File: src/rtl/seq_divider_pkg.sv
// Shared types and helpers for the sequential restoring divider.
// Optional zero-divisor short-cut is enabled with SEQ_DIVIDER_ZERO_CHK_EN.
package seq_divider_pkg;

    typedef enum logic [1:0] {
        IDLE = 2'd0,
        BUSY = 2'd1,
        DONE = 2'd2
    } state_e;

    // Step counter only has to reach n-1, so $clog2(n) bits suffice.
    function automatic int unsigned cnt_w(input int unsigned n);
        return $clog2(n);
    endfunction

endpackage

File: src/rtl/seq_divider_div_step.sv
// One combinational restoring-division step: shift in a dividend bit,
// try to subtract the divisor, keep the difference only if it is non-negative.
module div_step
    import seq_divider_pkg::*;
#(
    parameter int N = 8
) (
    input  logic [N-1:0] rem_i,
    input  logic         bit_i,
    input  logic [N-1:0] divisor_i,
    output logic [N-1:0] rem_o,
    output logic         q_bit_o
);

    logic [N:0] shifted;
    logic [N:0] trial;

    assign shifted = {rem_i, bit_i};
    assign trial   = shifted - {1'b0, divisor_i};

    // A restore only happens when shifted < divisor < 2^N, so its top bit is zero.
    assign q_bit_o = ~trial[N];
    assign rem_o   = trial[N] ? shifted[N-1:0] : trial[N-1:0];

endmodule

File: src/rtl/seq_divider.sv
// Iterative unsigned radix-2 restoring divider, one quotient bit per clock.
// Define SEQ_DIVIDER_ZERO_CHK_EN to add div_by_zero and a one-edge zero-divisor path.
module seq_divider
    import seq_divider_pkg::*;
#(
    parameter int N = 8
) (
    input  logic         clk,
    input  logic         rst,
    input  logic         in_valid,
    output logic         in_ready,
    input  logic [N-1:0] dividend,
    input  logic [N-1:0] divisor,
    output logic         out_valid,
    input  logic         out_ready,
    output logic [N-1:0] quotient,
    output logic [N-1:0] remainder,
`ifdef SEQ_DIVIDER_ZERO_CHK_EN
    output logic         div_by_zero,
`endif
    output state_e       state_dbg
);

    localparam int CW = cnt_w(N);

    state_e         state_q, state_d;
    logic [CW-1:0]  cnt_q, cnt_d;
    logic [N-1:0]   q_q, q_d;
    logic [N-1:0]   rem_q, rem_d;
    logic [N-1:0]   dvs_q, dvs_d;
    logic [N-1:0]   step_rem;
    logic           step_bit;
`ifdef SEQ_DIVIDER_ZERO_CHK_EN
    logic           dbz_q, dbz_d;
`endif

    div_step #(.N(N)) u_step (
        .rem_i     (rem_q),
        .bit_i     (q_q[N-1]),
        .divisor_i (dvs_q),
        .rem_o     (step_rem),
        .q_bit_o   (step_bit)
    );

    // Handshakes: a transfer happens on a rising edge where valid && ready are
    // both high; in_valid is looked at only in IDLE, out_ready only in DONE.
    always_comb begin
        state_d = state_q;
        cnt_d   = cnt_q;
        q_d     = q_q;
        rem_d   = rem_q;
        dvs_d   = dvs_q;
`ifdef SEQ_DIVIDER_ZERO_CHK_EN
        dbz_d   = dbz_q;
`endif
        case (state_q)
            IDLE: begin
                if (in_valid) begin
                    dvs_d   = divisor;
                    q_d     = dividend;
                    rem_d   = '0;
                    cnt_d   = '0;
                    state_d = BUSY;
`ifdef SEQ_DIVIDER_ZERO_CHK_EN
                    if (divisor == '0) begin
                        q_d     = '1;
                        rem_d   = dividend;
                        dbz_d   = 1'b1;
                        state_d = DONE;
                    end
`endif
                end
            end
            BUSY: begin
                rem_d = step_rem;
                q_d   = {q_q[N-2:0], step_bit};
                cnt_d = cnt_q + 1'b1;
                if (cnt_q == CW'(N - 1)) begin
                    state_d = DONE;
                end
            end
            DONE: begin
                if (out_ready) begin
                    state_d = IDLE;
`ifdef SEQ_DIVIDER_ZERO_CHK_EN
                    dbz_d   = 1'b0;
`endif
                end
            end
            default: state_d = IDLE;
        endcase
    end

    always_ff @(posedge clk or posedge rst) begin
        if (rst) begin
            state_q <= IDLE;
            cnt_q   <= '0;
            q_q     <= '0;
            rem_q   <= '0;
            dvs_q   <= '0;
`ifdef SEQ_DIVIDER_ZERO_CHK_EN
            dbz_q   <= 1'b0;
`endif
        end else begin
            state_q <= state_d;
            cnt_q   <= cnt_d;
            q_q     <= q_d;
            rem_q   <= rem_d;
            dvs_q   <= dvs_d;
`ifdef SEQ_DIVIDER_ZERO_CHK_EN
            dbz_q   <= dbz_d;
`endif
        end
    end

    assign in_ready  = (state_q == IDLE);
    assign out_valid = (state_q == DONE);
    assign quotient  = q_q;
    assign remainder = rem_q;
    assign state_dbg = state_q;
`ifdef SEQ_DIVIDER_ZERO_CHK_EN
    assign div_by_zero = dbz_q;
`endif

endmodule

File: config.mk
export PLATFORM = asap7
export DESIGN_NAME = seq_divider
export DESIGN_NICKNAME = d
export VERILOG_FILES = /design/src/rtl/seq_divider_pkg.sv /design/src/rtl/seq_divider_div_step.sv /design/src/rtl/seq_divider.sv
export SDC_FILE = /design/constraint.sdc
export NUM_CORES = 1
export LEC_CHECK = 0
export ABC_AREA = 0
export BUFFER_PORTS_ARGS = -buffer_cell BUFx2_ASAP7_75t_R
export CORE_MARGIN = 1
export CORE_UTILIZATION = 25
export CORNER = BC
export DETAILED_ROUTE_END_ITERATION = 12
export SLEW_MARGIN = 20
export SYNTH_ARGS = -nofsm -noshare
export SYNTH_HDL_FRONTEND = slang
export SYNTH_SLANG_ARGS = --single-unit
File: constraint.sdc
# times in ps, capacitances in fF
create_clock -name clk -period 730 [get_ports clk]
set_input_delay 36.5 -clock clk [delete_from_list [all_inputs] [get_ports clk]]
set_output_delay 36.5 -clock clk [all_outputs]
set_load 1 [all_outputs]
==> results of run 1 <==
-- stage by stage --
step / power [mW] / worst slack (ps) / util / hold WS [ps]
final: 0.501 / 440 / 0.316 / 9.69
after global routing: 0.523 / 431 / 0.316 / 7.74
after CTS: 0.503 / 442 / 0.316 / 9.94
after detailed placement: 0.455 / 446 / 0.308 / 38.8
after global placement: 0.452 / 450 / 0.308 / 39.1
after floorplan: 0.419 / 477 / - / 36.9
-- final timing paths --
path | start | to | slack (ps) | cells past startpoint
setup / recovery | quotient[7]$_DFFE_PP0P_ | remainder[2]$_DFFE_PP0P_ | 440 | 8
hold / removal | divisor[1] | dvs_q[1]$_DFFE_PP0P_ | 10 | 2
setup reg to reg | quotient[7]$_DFFE_PP0P_ | remainder[2]$_DFFE_PP0P_ | 440 | 8
hold reg to reg | quotient[0]$_DFFE_PP0P_ | quotient[0]$_DFFE_PP0P_ | 40 | 1
max in group asynchronous | rst | remainder[3]$_DFFE_PP0P_ | 659 | 2
min in group asynchronous | rst | state_dbg[1]$_DFFE_PP0P_ | 41 | 2
-- synth_stat cells, drive strengths merged --
| cell | n |
|---|---|
| INV | 30 |
| DFFASRHQN | 29 |
| AO21 | 17 |
| NAND2 | 14 |
| OA21 | 12 |
| OAI21 | 11 |
| BUF | 10 |
| OR3 | 10 |
| OA211 | 9 |
| AND2 | 8 |
| AO32 | 8 |
| XNOR2 | 8 |
| AOI21 | 7 |
| AND3 | 4 |
| MAJ | 4 |
| AO221 | 3 |
| AO22 | 3 |
| AOI22 | 3 |
| OR2 | 2 |
| FA | 1 |
| NOR2 | 1 |
| NOR3 | 1 |
| OA31 | 1 |
| OR4 | 1 |
| TIEHI | 1 |
| XOR2 | 1 |
-- worst register-to-register path, delay by kind of cell (launching register included) --
kind	cells	stage delay (ps)
compound gates	3	64
xor+xnor	1	52
fa+ha+maj	2	47
flops	1	60
simple gates	2	52
-- where the power goes --
part,leakage [nW],switching [mW],internal (mW),total (mW)
sequential,3.40,0.0406,0.104,0.144
combinational,11.9,0.144,0.163,0.307
clock,0.680,0.0238,0.0257,0.0495
-- area by class of cell --
type | count | area (um^2) | share of cell area
Multi-Input combinational cell | 129 | 14.3 | 0.422
Tie cell | 29 | 1.27 | 0.0373
Clock buffer | 7 | 0.773 | 0.0227
Sequential cell | 29 | 11.0 | 0.324
Clock inverter | 1 | 0.102 | 0.00300
Inverter | 30 | 1.43 | 0.0421
Timing Repair Buffer | 39 | 2.84 | 0.0837
Tap cell | 76 | 2.22 | 0.0652
-- routing by layer --
layer  wire (um)  GRT usage  part of all wire
M7             0          0                 0
M6             0          0                 0
M5            14     0.0108             0.024
M4            49     0.0208             0.084
M3           281     0.0947              0.48
M2           240      0.110              0.41
-- placed cells by master (no fill, tap or decap), types with 6 or more instances in the layout --
cell         count
BUFx2           44
DFFASRHQNx1     29
TIEHIx1         29
INVx1           24
AO21x1          17
NAND2x1         14
OA21x2          12
OAI21x1         11
OA211x2          9
AND2x2           8
AOI21x1          7
AO32x2           7
XNOR2x2          6
-- flip-flops by register name (all words and copies together), names as in the netlist --
register and cells:
remainder 8, cnt_q 3, state_dbg 2, quotient 8, dvs_q 8
-- cells by family (layout without fill, tap and decap cells) --
family	count (synthesis)	in the layout	synth area share
and+or+nand+nor	41	41	0.135
xor gates and xnor gates	9	9	0.0530
other	1	29	0.00158
AOI/OAI and AO/OA	74	74	0.303
DFF	29	29	0.396
adders and majority gates	5	5	0.0263
buffers and inverters	40	77	0.0856
==> run_results.csv, run 1 <==
group,metric,value,unit
route,drcViolationCount,0,
timing,timing.setup.tns,0,ps
synthesis,netlist-cell-type-count,33,
die,die-area,157,um^2
final_layout,synthToLayoutAreaGrowth,22.4,%
final_layout,stdcell_area,34.0,um^2
route,drt_wl_total,585,um
timing,slew_headroom,0.428,
synthesis,syn_inst,199,
setup_path,required,754,ps
clock_network,root_buffer,"BUFx2",
setup_path,worstSetupEndpointType,"flip-flop",
setup_path,startpoint_type,"flip-flop",
route,vias,2049,
clock_network,cts_sinks,29,
setup_path,crit_path_max_fanout,17,
timing,fin_crit_sh,0.397,
final_layout,n_antenna_cell,0,
setup_path,worstPathArrival,313,ps
synthesis,synth_seq_area_share,0.396,
route,first_pass_iters,3,
setup_path,critical_path.cell_chain,"AND2x2 -> FAx1 -> MAJx2 -> OA211x2 -> OA31x2 -> XNOR2x1 -> OR3x2 -> AO32x2",
clock_network,htreeDepth,2,
timing,rsz0062_at_grt,"no",
timing,hold_viol_final,0,
synthesis,synthesis.area,27.8,um^2
place,port-buffer-count,39,
die,core,107,um^2
synthesis,yosysTopAreaCell,"DFFASRHQNx1",
die,die_w,12.5,um
clock_network,ctsHoldBuffers,0,
job,drv_cap,0,
route,ant_nets,0,
place,hpwl,438,um
final_layout,final_nets,284,
clock_network,cts_buffer_depth,2,
die,rows,38,
setup_path,criticalPathCategory,"reg2reg",
synthesis,avgSynthCellArea,0.139,um^2
clock_network,path_clk_slew,24,ps
global_routing,grt_pass1_wl,962,um
synthesis,synth_area_leaders,"DFFASRHQNx1, AO21x1, OAI21x1, NAND2x1, OA21x2",
route,wl_per_cell,1.72,um
timing,tightest_slew,183,ps
power,power_density,14800,nW/um^2
die,die_h,12.5,um
timing,min_period,290,ps
global_routing,track_usage,0.0482,
global_routing,overflow,0,
clock_network,ctsResizeCount,0,
final_layout,layout-drive-gt1-share,0.413,
min_path,hold_path.class,"in2reg",
place,placedInstanceArea,33.1,um^2
global_routing,grt_max_degree,30,
synthesis,ys_ff_latch,29,
clock_network,cts_setup_buffers,0,
die,initial_core_util,0.258,
timing,final-setup-viol-count,0,
global_routing,grt_pass1_vias,1974,
place,placed_cells,332,
status,status,"finished, final reports clean",
power,irDropWorstVdd,0.00303,V
synthesis,synth_warnings,1,
setup_path,cp_num_buf_inv,0,
clock_network,cts_buffers,5,
route,vias_per_cell,6.03,
setup_path,cpLargestDelayFamily,"compound AO/OA/AOI/OAI gates",
power,leakage,16.0,nW
timing,report.final.slew_viol_count,0,
place,place_congestion,0.530,
timing,clock_skew,4.09,ps
route,drt-initial-drc-count,71,
synthesis,yosys.area.top_type_share,0.396,
setup_path,cpPeakStageDelay,60,ps
die,pin_count,40,
final_layout,finalNonFillerCells,340,
timing,clock.fmax,3.45,GHz
setup_path,crit_slowest_cell,"DFFASRHQNx1",
final_layout,fillers,534,
clock_network,clk_latency,38,ps
clock_network,cts_tree,"built",
No activity file was read; power rests on OpenSTA's default activity.
==> run 2, diff against run 1 <==
- clock period: 730 -> 290 ps (I/O delays scaled with it)
==> run 2 against run 1 <==
Register-to-register slack lost 420 ps. Clock skew shrank 0.99 ps. Power grew to 2.6 times the previous value. Sequential power grew 150%. Die area is the same. Utilization grew 1.2 points. Flip-flop and latch count is the same. Fmax grew 6.6%. Worst setup slack lost 420 ps. Combinational power grew to 2.6 times the previous value. Largest cell class unchanged.
==> run_results.csv, run 2 (same netlist as run 1, synthesis figures left out) <==
group,metric,value,unit
status,status,"finished, final reports clean",
clock_network,cts_sinks,29,
timing,report.final.slew_viol_count,0,
final_layout,final_nets,301,
setup_path,crit_path_max_fanout,17,
place,placed_cells,334,
timing,fin_crit_sh,0.937,
clock_network,htreeDepth,2,
route,vias,2138,
route,vias_per_cell,5.99,
timing,hold_viol_final,0,
min_path,whs_path_depth,3,
timing,clock.fmax,3.68,GHz
clock_network,cts_buffer_depth,2,
global_routing,overflow,0,
setup_path,cp_num_buf_inv,2,
global_routing,grt_pass1_wl,945,um
timing,tightest_slew,182,ps
setup_path,required,324,ps
final_layout,fin_util,0.328,
clock_network,cts_setup_buffers,0,
place,hpwl,446,um
setup_path,worstPathArrival,306,ps
place,placedInstanceArea,33.3,um^2
clock_network,cts_tree,"built",
place,port-buffer-count,39,
final_layout,layout-drive-gt1-share,0.448,
global_routing,track_usage,0.0478,
job,drv_cap,0,
global_routing,grt_pass1_vias,1997,
timing,clock_skew,3.10,ps
clock_network,path_clk_slew,23,ps
final_layout,synthToLayoutAreaGrowth,27.1,%
place,dp_worst_setup_slack,23.2,ps
setup_path,worstSetupEndpointType,"flip-flop",
setup_path,critical_path.cell_chain,"INVx1 -> AND2x2 -> FAx1 -> MAJx2 -> OA211x2 -> OA31x2 -> XNOR2x1 -> BUFx3 -> OR3x2 -> AO32x2",
place,place_congestion,0.526,
min_path,hold_path.class,"in2reg",
setup_path,reg2reg_from,"dvs_q[0]$_DFFE_PP0P_",
die,core,107,um^2
timing,timing.setup.tns,0,ps
route,ant_nets,0,
route,wl_per_cell,1.64,um
clock_network,clk_latency,38,ps
route,first_pass_iters,4,
die,die-area,157,um^2
min_path,whs_endpoint,"dvs_q[6]$_DFFE_PP0P_",
setup_path,rrSetupSlack,18,ps
power,irDropWorstVdd,0.00629,V
final_layout,stdcell_area,35.3,um^2
route,drt_wl_total,585,um
timing,slew_headroom,0.431,
die,pin_count,40,
setup_path,cpLargestDelayFamily,"compound AO/OA/AOI/OAI gates",
die,initial_core_util,0.258,
clock_network,root_buffer,"BUFx2",
route,drt-initial-drc-count,71,
min_path,holdCritStartpoint,"divisor[6]",
timing,final-setup-viol-count,0,
die,rows,38,
die,die_h,12.5,um
setup_path,crit_slowest_cell,"DFFASRHQNx1",
power,power,1.28,mW
timing,rsz0062_at_grt,"no",
route,drcViolationCount,0,
final_layout,n_antenna_cell,0,
final_layout,seqCellArea,11.0,um^2
timing,holdWs,0.930,ps
timing,fin_ws,18.3,ps
timing,min_period,272,ps
die,die_w,12.5,um
final_layout,final_cell_mix,"BUFx2, DFFASRHQNx1, TIEHIx1",
final_layout,fillers,533,
final_layout,finalNonFillerCells,357,
global_routing,grt_max_degree,30,
setup_path,startpoint_type,"flip-flop",
final_layout,multi_input_area,14.3,um^2
setup_path,criticalPathCategory,"reg2reg",
final_layout,final_common_cell,"BUFx2",
power,power_density,36300,nW/um^2
power,leakage,16.9,nW
clock_network,cts_buffers,5,
setup_path,cpPeakStageDelay,51,ps
setup_path,r2r.worst_path.cells,10,
setup_path,r2r-end,"remainder[0]$_DFFE_PP0P_",
run 2: metal layers:
metal  vias to the layer above  wire length, um  GRT usage
M1                         815                -          -
M2                        1197              226      0.106
M3                         104              288     0.0933
M4                          22               52     0.0232
M5                           0               18     0.0118
M6                           0                0          0
M7                           -                0          0
run 2: layout make-up:
class / instances / share of cell area
tap: 76 / 0.0628
tie: 29 / 0.0360
multi-input combinational: 129 / 0.407
inverter: 30 / 0.0405
clock inverter: 1 / 0.00248
sequential: 29 / 0.312
timing repair buffer: 56 / 0.117
clock buffer: 7 / 0.0236
run 2: how the worst max path moves through the flow:
stage | startpoint | endpoint | cells past startpoint
global route | dvs_q[0]$_DFFE_PP0P_ | remainder[0]$_DFFE_PP0P_ | 10
CTS | dvs_q[0]$_DFFE_PP0P_ | remainder[2]$_DFFE_PP0P_ | 10
finish | dvs_q[0]$_DFFE_PP0P_ | remainder[0]$_DFFE_PP0P_ | 10
floorplan | dvs_q[0]$_DFFE_PP0P_ | quotient[0]$_DFFE_PP0P_ | 10
detailed placement | dvs_q[0]$_DFFE_PP0P_ | remainder[6]$_DFFE_PP0P_ | 10
global placement | dvs_q[0]$_DFFE_PP0P_ | remainder[2]$_DFFE_PP0P_ | 10
run 2: worst min-delay path: stages:
cell and delay, ps:
BUFx2 10, BUFx2 12, OA21x2 16
run 2: repair_timing:
action | in CTS | in global routing
gates resized for setup | 0 | 0
hold endpoints to repair | 9 | 6
hold buffers | 9 | 6
run 2: report_power, final:
part | internal, mW | switching, mW
registers | 0.261 | 0.0977
logic | 0.422 | 0.369
clock network | 0.0718 | 0.0590
total | 0.755 | 0.526
==> run 3, diff against run 2 <==
- clock period: 290 -> 320 ps (I/O delays scaled with it)
==> run 3 against run 2 <==
Fmax fell by 4.7%. Clock-buffer cell count grew 1. Sequential share of layout area grew 0.35 points. Die area is the same. Cell count fell by 1.4%. Flip-flop and latch count unchanged. Global-route usage increased by 0.16 points. Clock skew rose by 0.61 ps. Cell area is 1.1% lower. Worst setup slack better by 17 ps. Hold slack gained 2.0 ps. Via count decreased by 1.7%.
==> run_results.csv, run 3 (same netlist as run 1, synthesis figures left out) <==
group,metric,value,unit
clock_network,path_clk_slew,22,ps
die,die_w,12.5,um
setup_path,crit_slowest_cell,"DFFASRHQNx1",
clock_network,cts_buffer_depth,2,
die,die-area,157,um^2
setup_path,criticalPathCategory,"reg2reg",
setup_path,worstSetupEndpointType,"flip-flop",
place,placed_cells,333,
setup_path,required,353,ps
final_layout,finalNonFillerCells,352,
global_routing,grt_pass1_wl,974,um
clock_network,cts_setup_buffers,0,
route,wl_m2,236,um
place,dp_worst_setup_slack,38.9,ps
power,leakage,16.6,nW
power,power,1.15,mW
power,power_density,33000,nW/um^2
place,hpwl,447,um
final_layout,final_nets,296,
timing,holdWs,2.96,ps
final_layout,n_antenna_cell,0,
clock_network,cts_sinks,29,
route,drt-initial-drc-count,46,
setup_path,cpPeakStageDelay,51,ps
final_layout,synthToLayoutAreaGrowth,25.7,%
clock_network,clk_latency,38,ps
min_path,hold_path.class,"in2reg",
timing,tightest_slew,187,ps
timing,timing.setup.tns,0,ps
timing,fin_ws,34.9,ps
status,status,"finished, final reports clean",
clock_network,htreeDepth,2,
timing,rsz0062_at_grt,"no",
die,pin_count,40,
setup_path,crit_path_max_fanout,17,
timing,final-setup-viol-count,0,
timing,fin_crit_sh,0.891,
setup_path,worstPathArrival,318,ps
place,port-buffer-count,39,
clock_network,root_buffer,"BUFx2",
setup_path,critical_path.cell_chain,"INVx1 -> AND2x2 -> FAx1 -> MAJx2 -> OA211x2 -> OA31x2 -> XNOR2x1 -> OR3x2 -> AO32x2",
timing,clock_skew,3.71,ps
timing,hold_viol_final,0,
die,rows,38,
route,wl_per_cell,1.70,um
timing,report.final.slew_viol_count,0,
final_layout,final_cell_mix,"BUFx2, DFFASRHQNx1, TIEHIx1",
setup_path,startpoint_type,"flip-flop",
global_routing,overflow,0,
route,first_pass_iters,3,
route,vias,2101,
route,drt_wl_total,600,um
die,initial_core_util,0.258,
final_layout,final_common_cell,"BUFx2",
clock_network,cts_tree,"built",
global_routing,grt_max_degree,30,
route,vias_per_cell,5.97,
die,die_h,12.5,um
power,irDropWorstVdd,0.00640,V
final_layout,layout-drive-gt1-share,0.438,
global_routing,track_usage,0.0494,
route,drcViolationCount,0,
clock_network,cts_buffers,5,
route,ant_nets,0,
timing,clock.fmax,3.51,GHz
global_routing,grt_pass1_vias,2020,
timing,slew_headroom,0.414,
clock_network,ctsResizeCount,0,
die,core,107,um^2
timing,min_period,285,ps
job,drv_cap,0,
route,wl_m4,52,um
place,place_congestion,0.551,
route,m3WireLength,295,um
==> run 3: layer usage <==
layer  up-vias  track usage  part of all wire
M6           0            0                 0
M4          21       0.0214             0.087
M2        1158        0.109              0.39
M5           0       0.0127             0.027
M7           -            0                 0
M1         806            -                 -
M3         116       0.0983              0.49
==> run 3: report_power, final <==
group | internal [mW] | leakage (nW) | switching, mW | total, mW
Combinational | 0.377 | 12.5 | 0.332 | 0.709
Clock | 0.0669 | 0.718 | 0.0500 | 0.117
Sequential | 0.237 | 3.40 | 0.0888 | 0.326
Total | 0.681 | 16.6 | 0.471 | 1.15
==> run 3: area by class of cell <==
| type | instances | area [um^2] |
|---|---|---|
| inverter | 30 | 1.43 |
| sequential | 29 | 11.0 |
| timing repair buffer | 51 | 3.73 |
| multi-input combinational | 129 | 14.3 |
| clock buffer | 8 | 0.904 |
| tie | 29 | 1.27 |
| tap | 76 | 2.22 |
| fill | 537 | 72.6 |
==> run 3: critical path: cells and delay by family, from the launching register on <==
kind	cells	cell delay [ps]
adder cells (fa/ha/maj)	2	45
AO/OA/AOI/OAI	3	68
AND/OR/NAND/NOR	2	55
flip-flops	1	51
buffers and inverters	1	14
XOR/XNOR	1	47
==> run 3: metrics by stage <==
stage,cell area (um^2),util
6_report,34.9,0.325
2_1_floorplan,29.0,-
3_5_place_dp,33.2,0.309
5_1_grt,34.9,0.325
4_1_cts,34.7,0.323
3_3_place_gp,33.2,0.309
==> run 3: worst paths after layout <==
path	startpoint	to	slack [ps]	depth (start not counted)
worst max-delay path	dvs_q[0]$_DFFE_PP0P_	remainder[2]$_DFFE_PP0P_	35	9
worst min-delay path	divisor[0]	dvs_q[0]$_DFFE_PP0P_	3	3
worst max register to register	dvs_q[0]$_DFFE_PP0P_	remainder[2]$_DFFE_PP0P_	35	9
worst min register to register	quotient[0]$_DFFE_PP0P_	quotient[0]$_DFFE_PP0P_	40	1
max in group asynchronous	rst	dvs_q[2]$_DFFE_PP0P_	268	2
min in group asynchronous	rst	dvs_q[5]$_DFFE_PP0P_	24	2
==> run 3: what timing repair did <==
action | 4_1_cts | 5_1_grt
endpoints found under the hold margin | 9 | 2
setup endpoints to repair | 0 | 0
hold buffers | 9 | 2
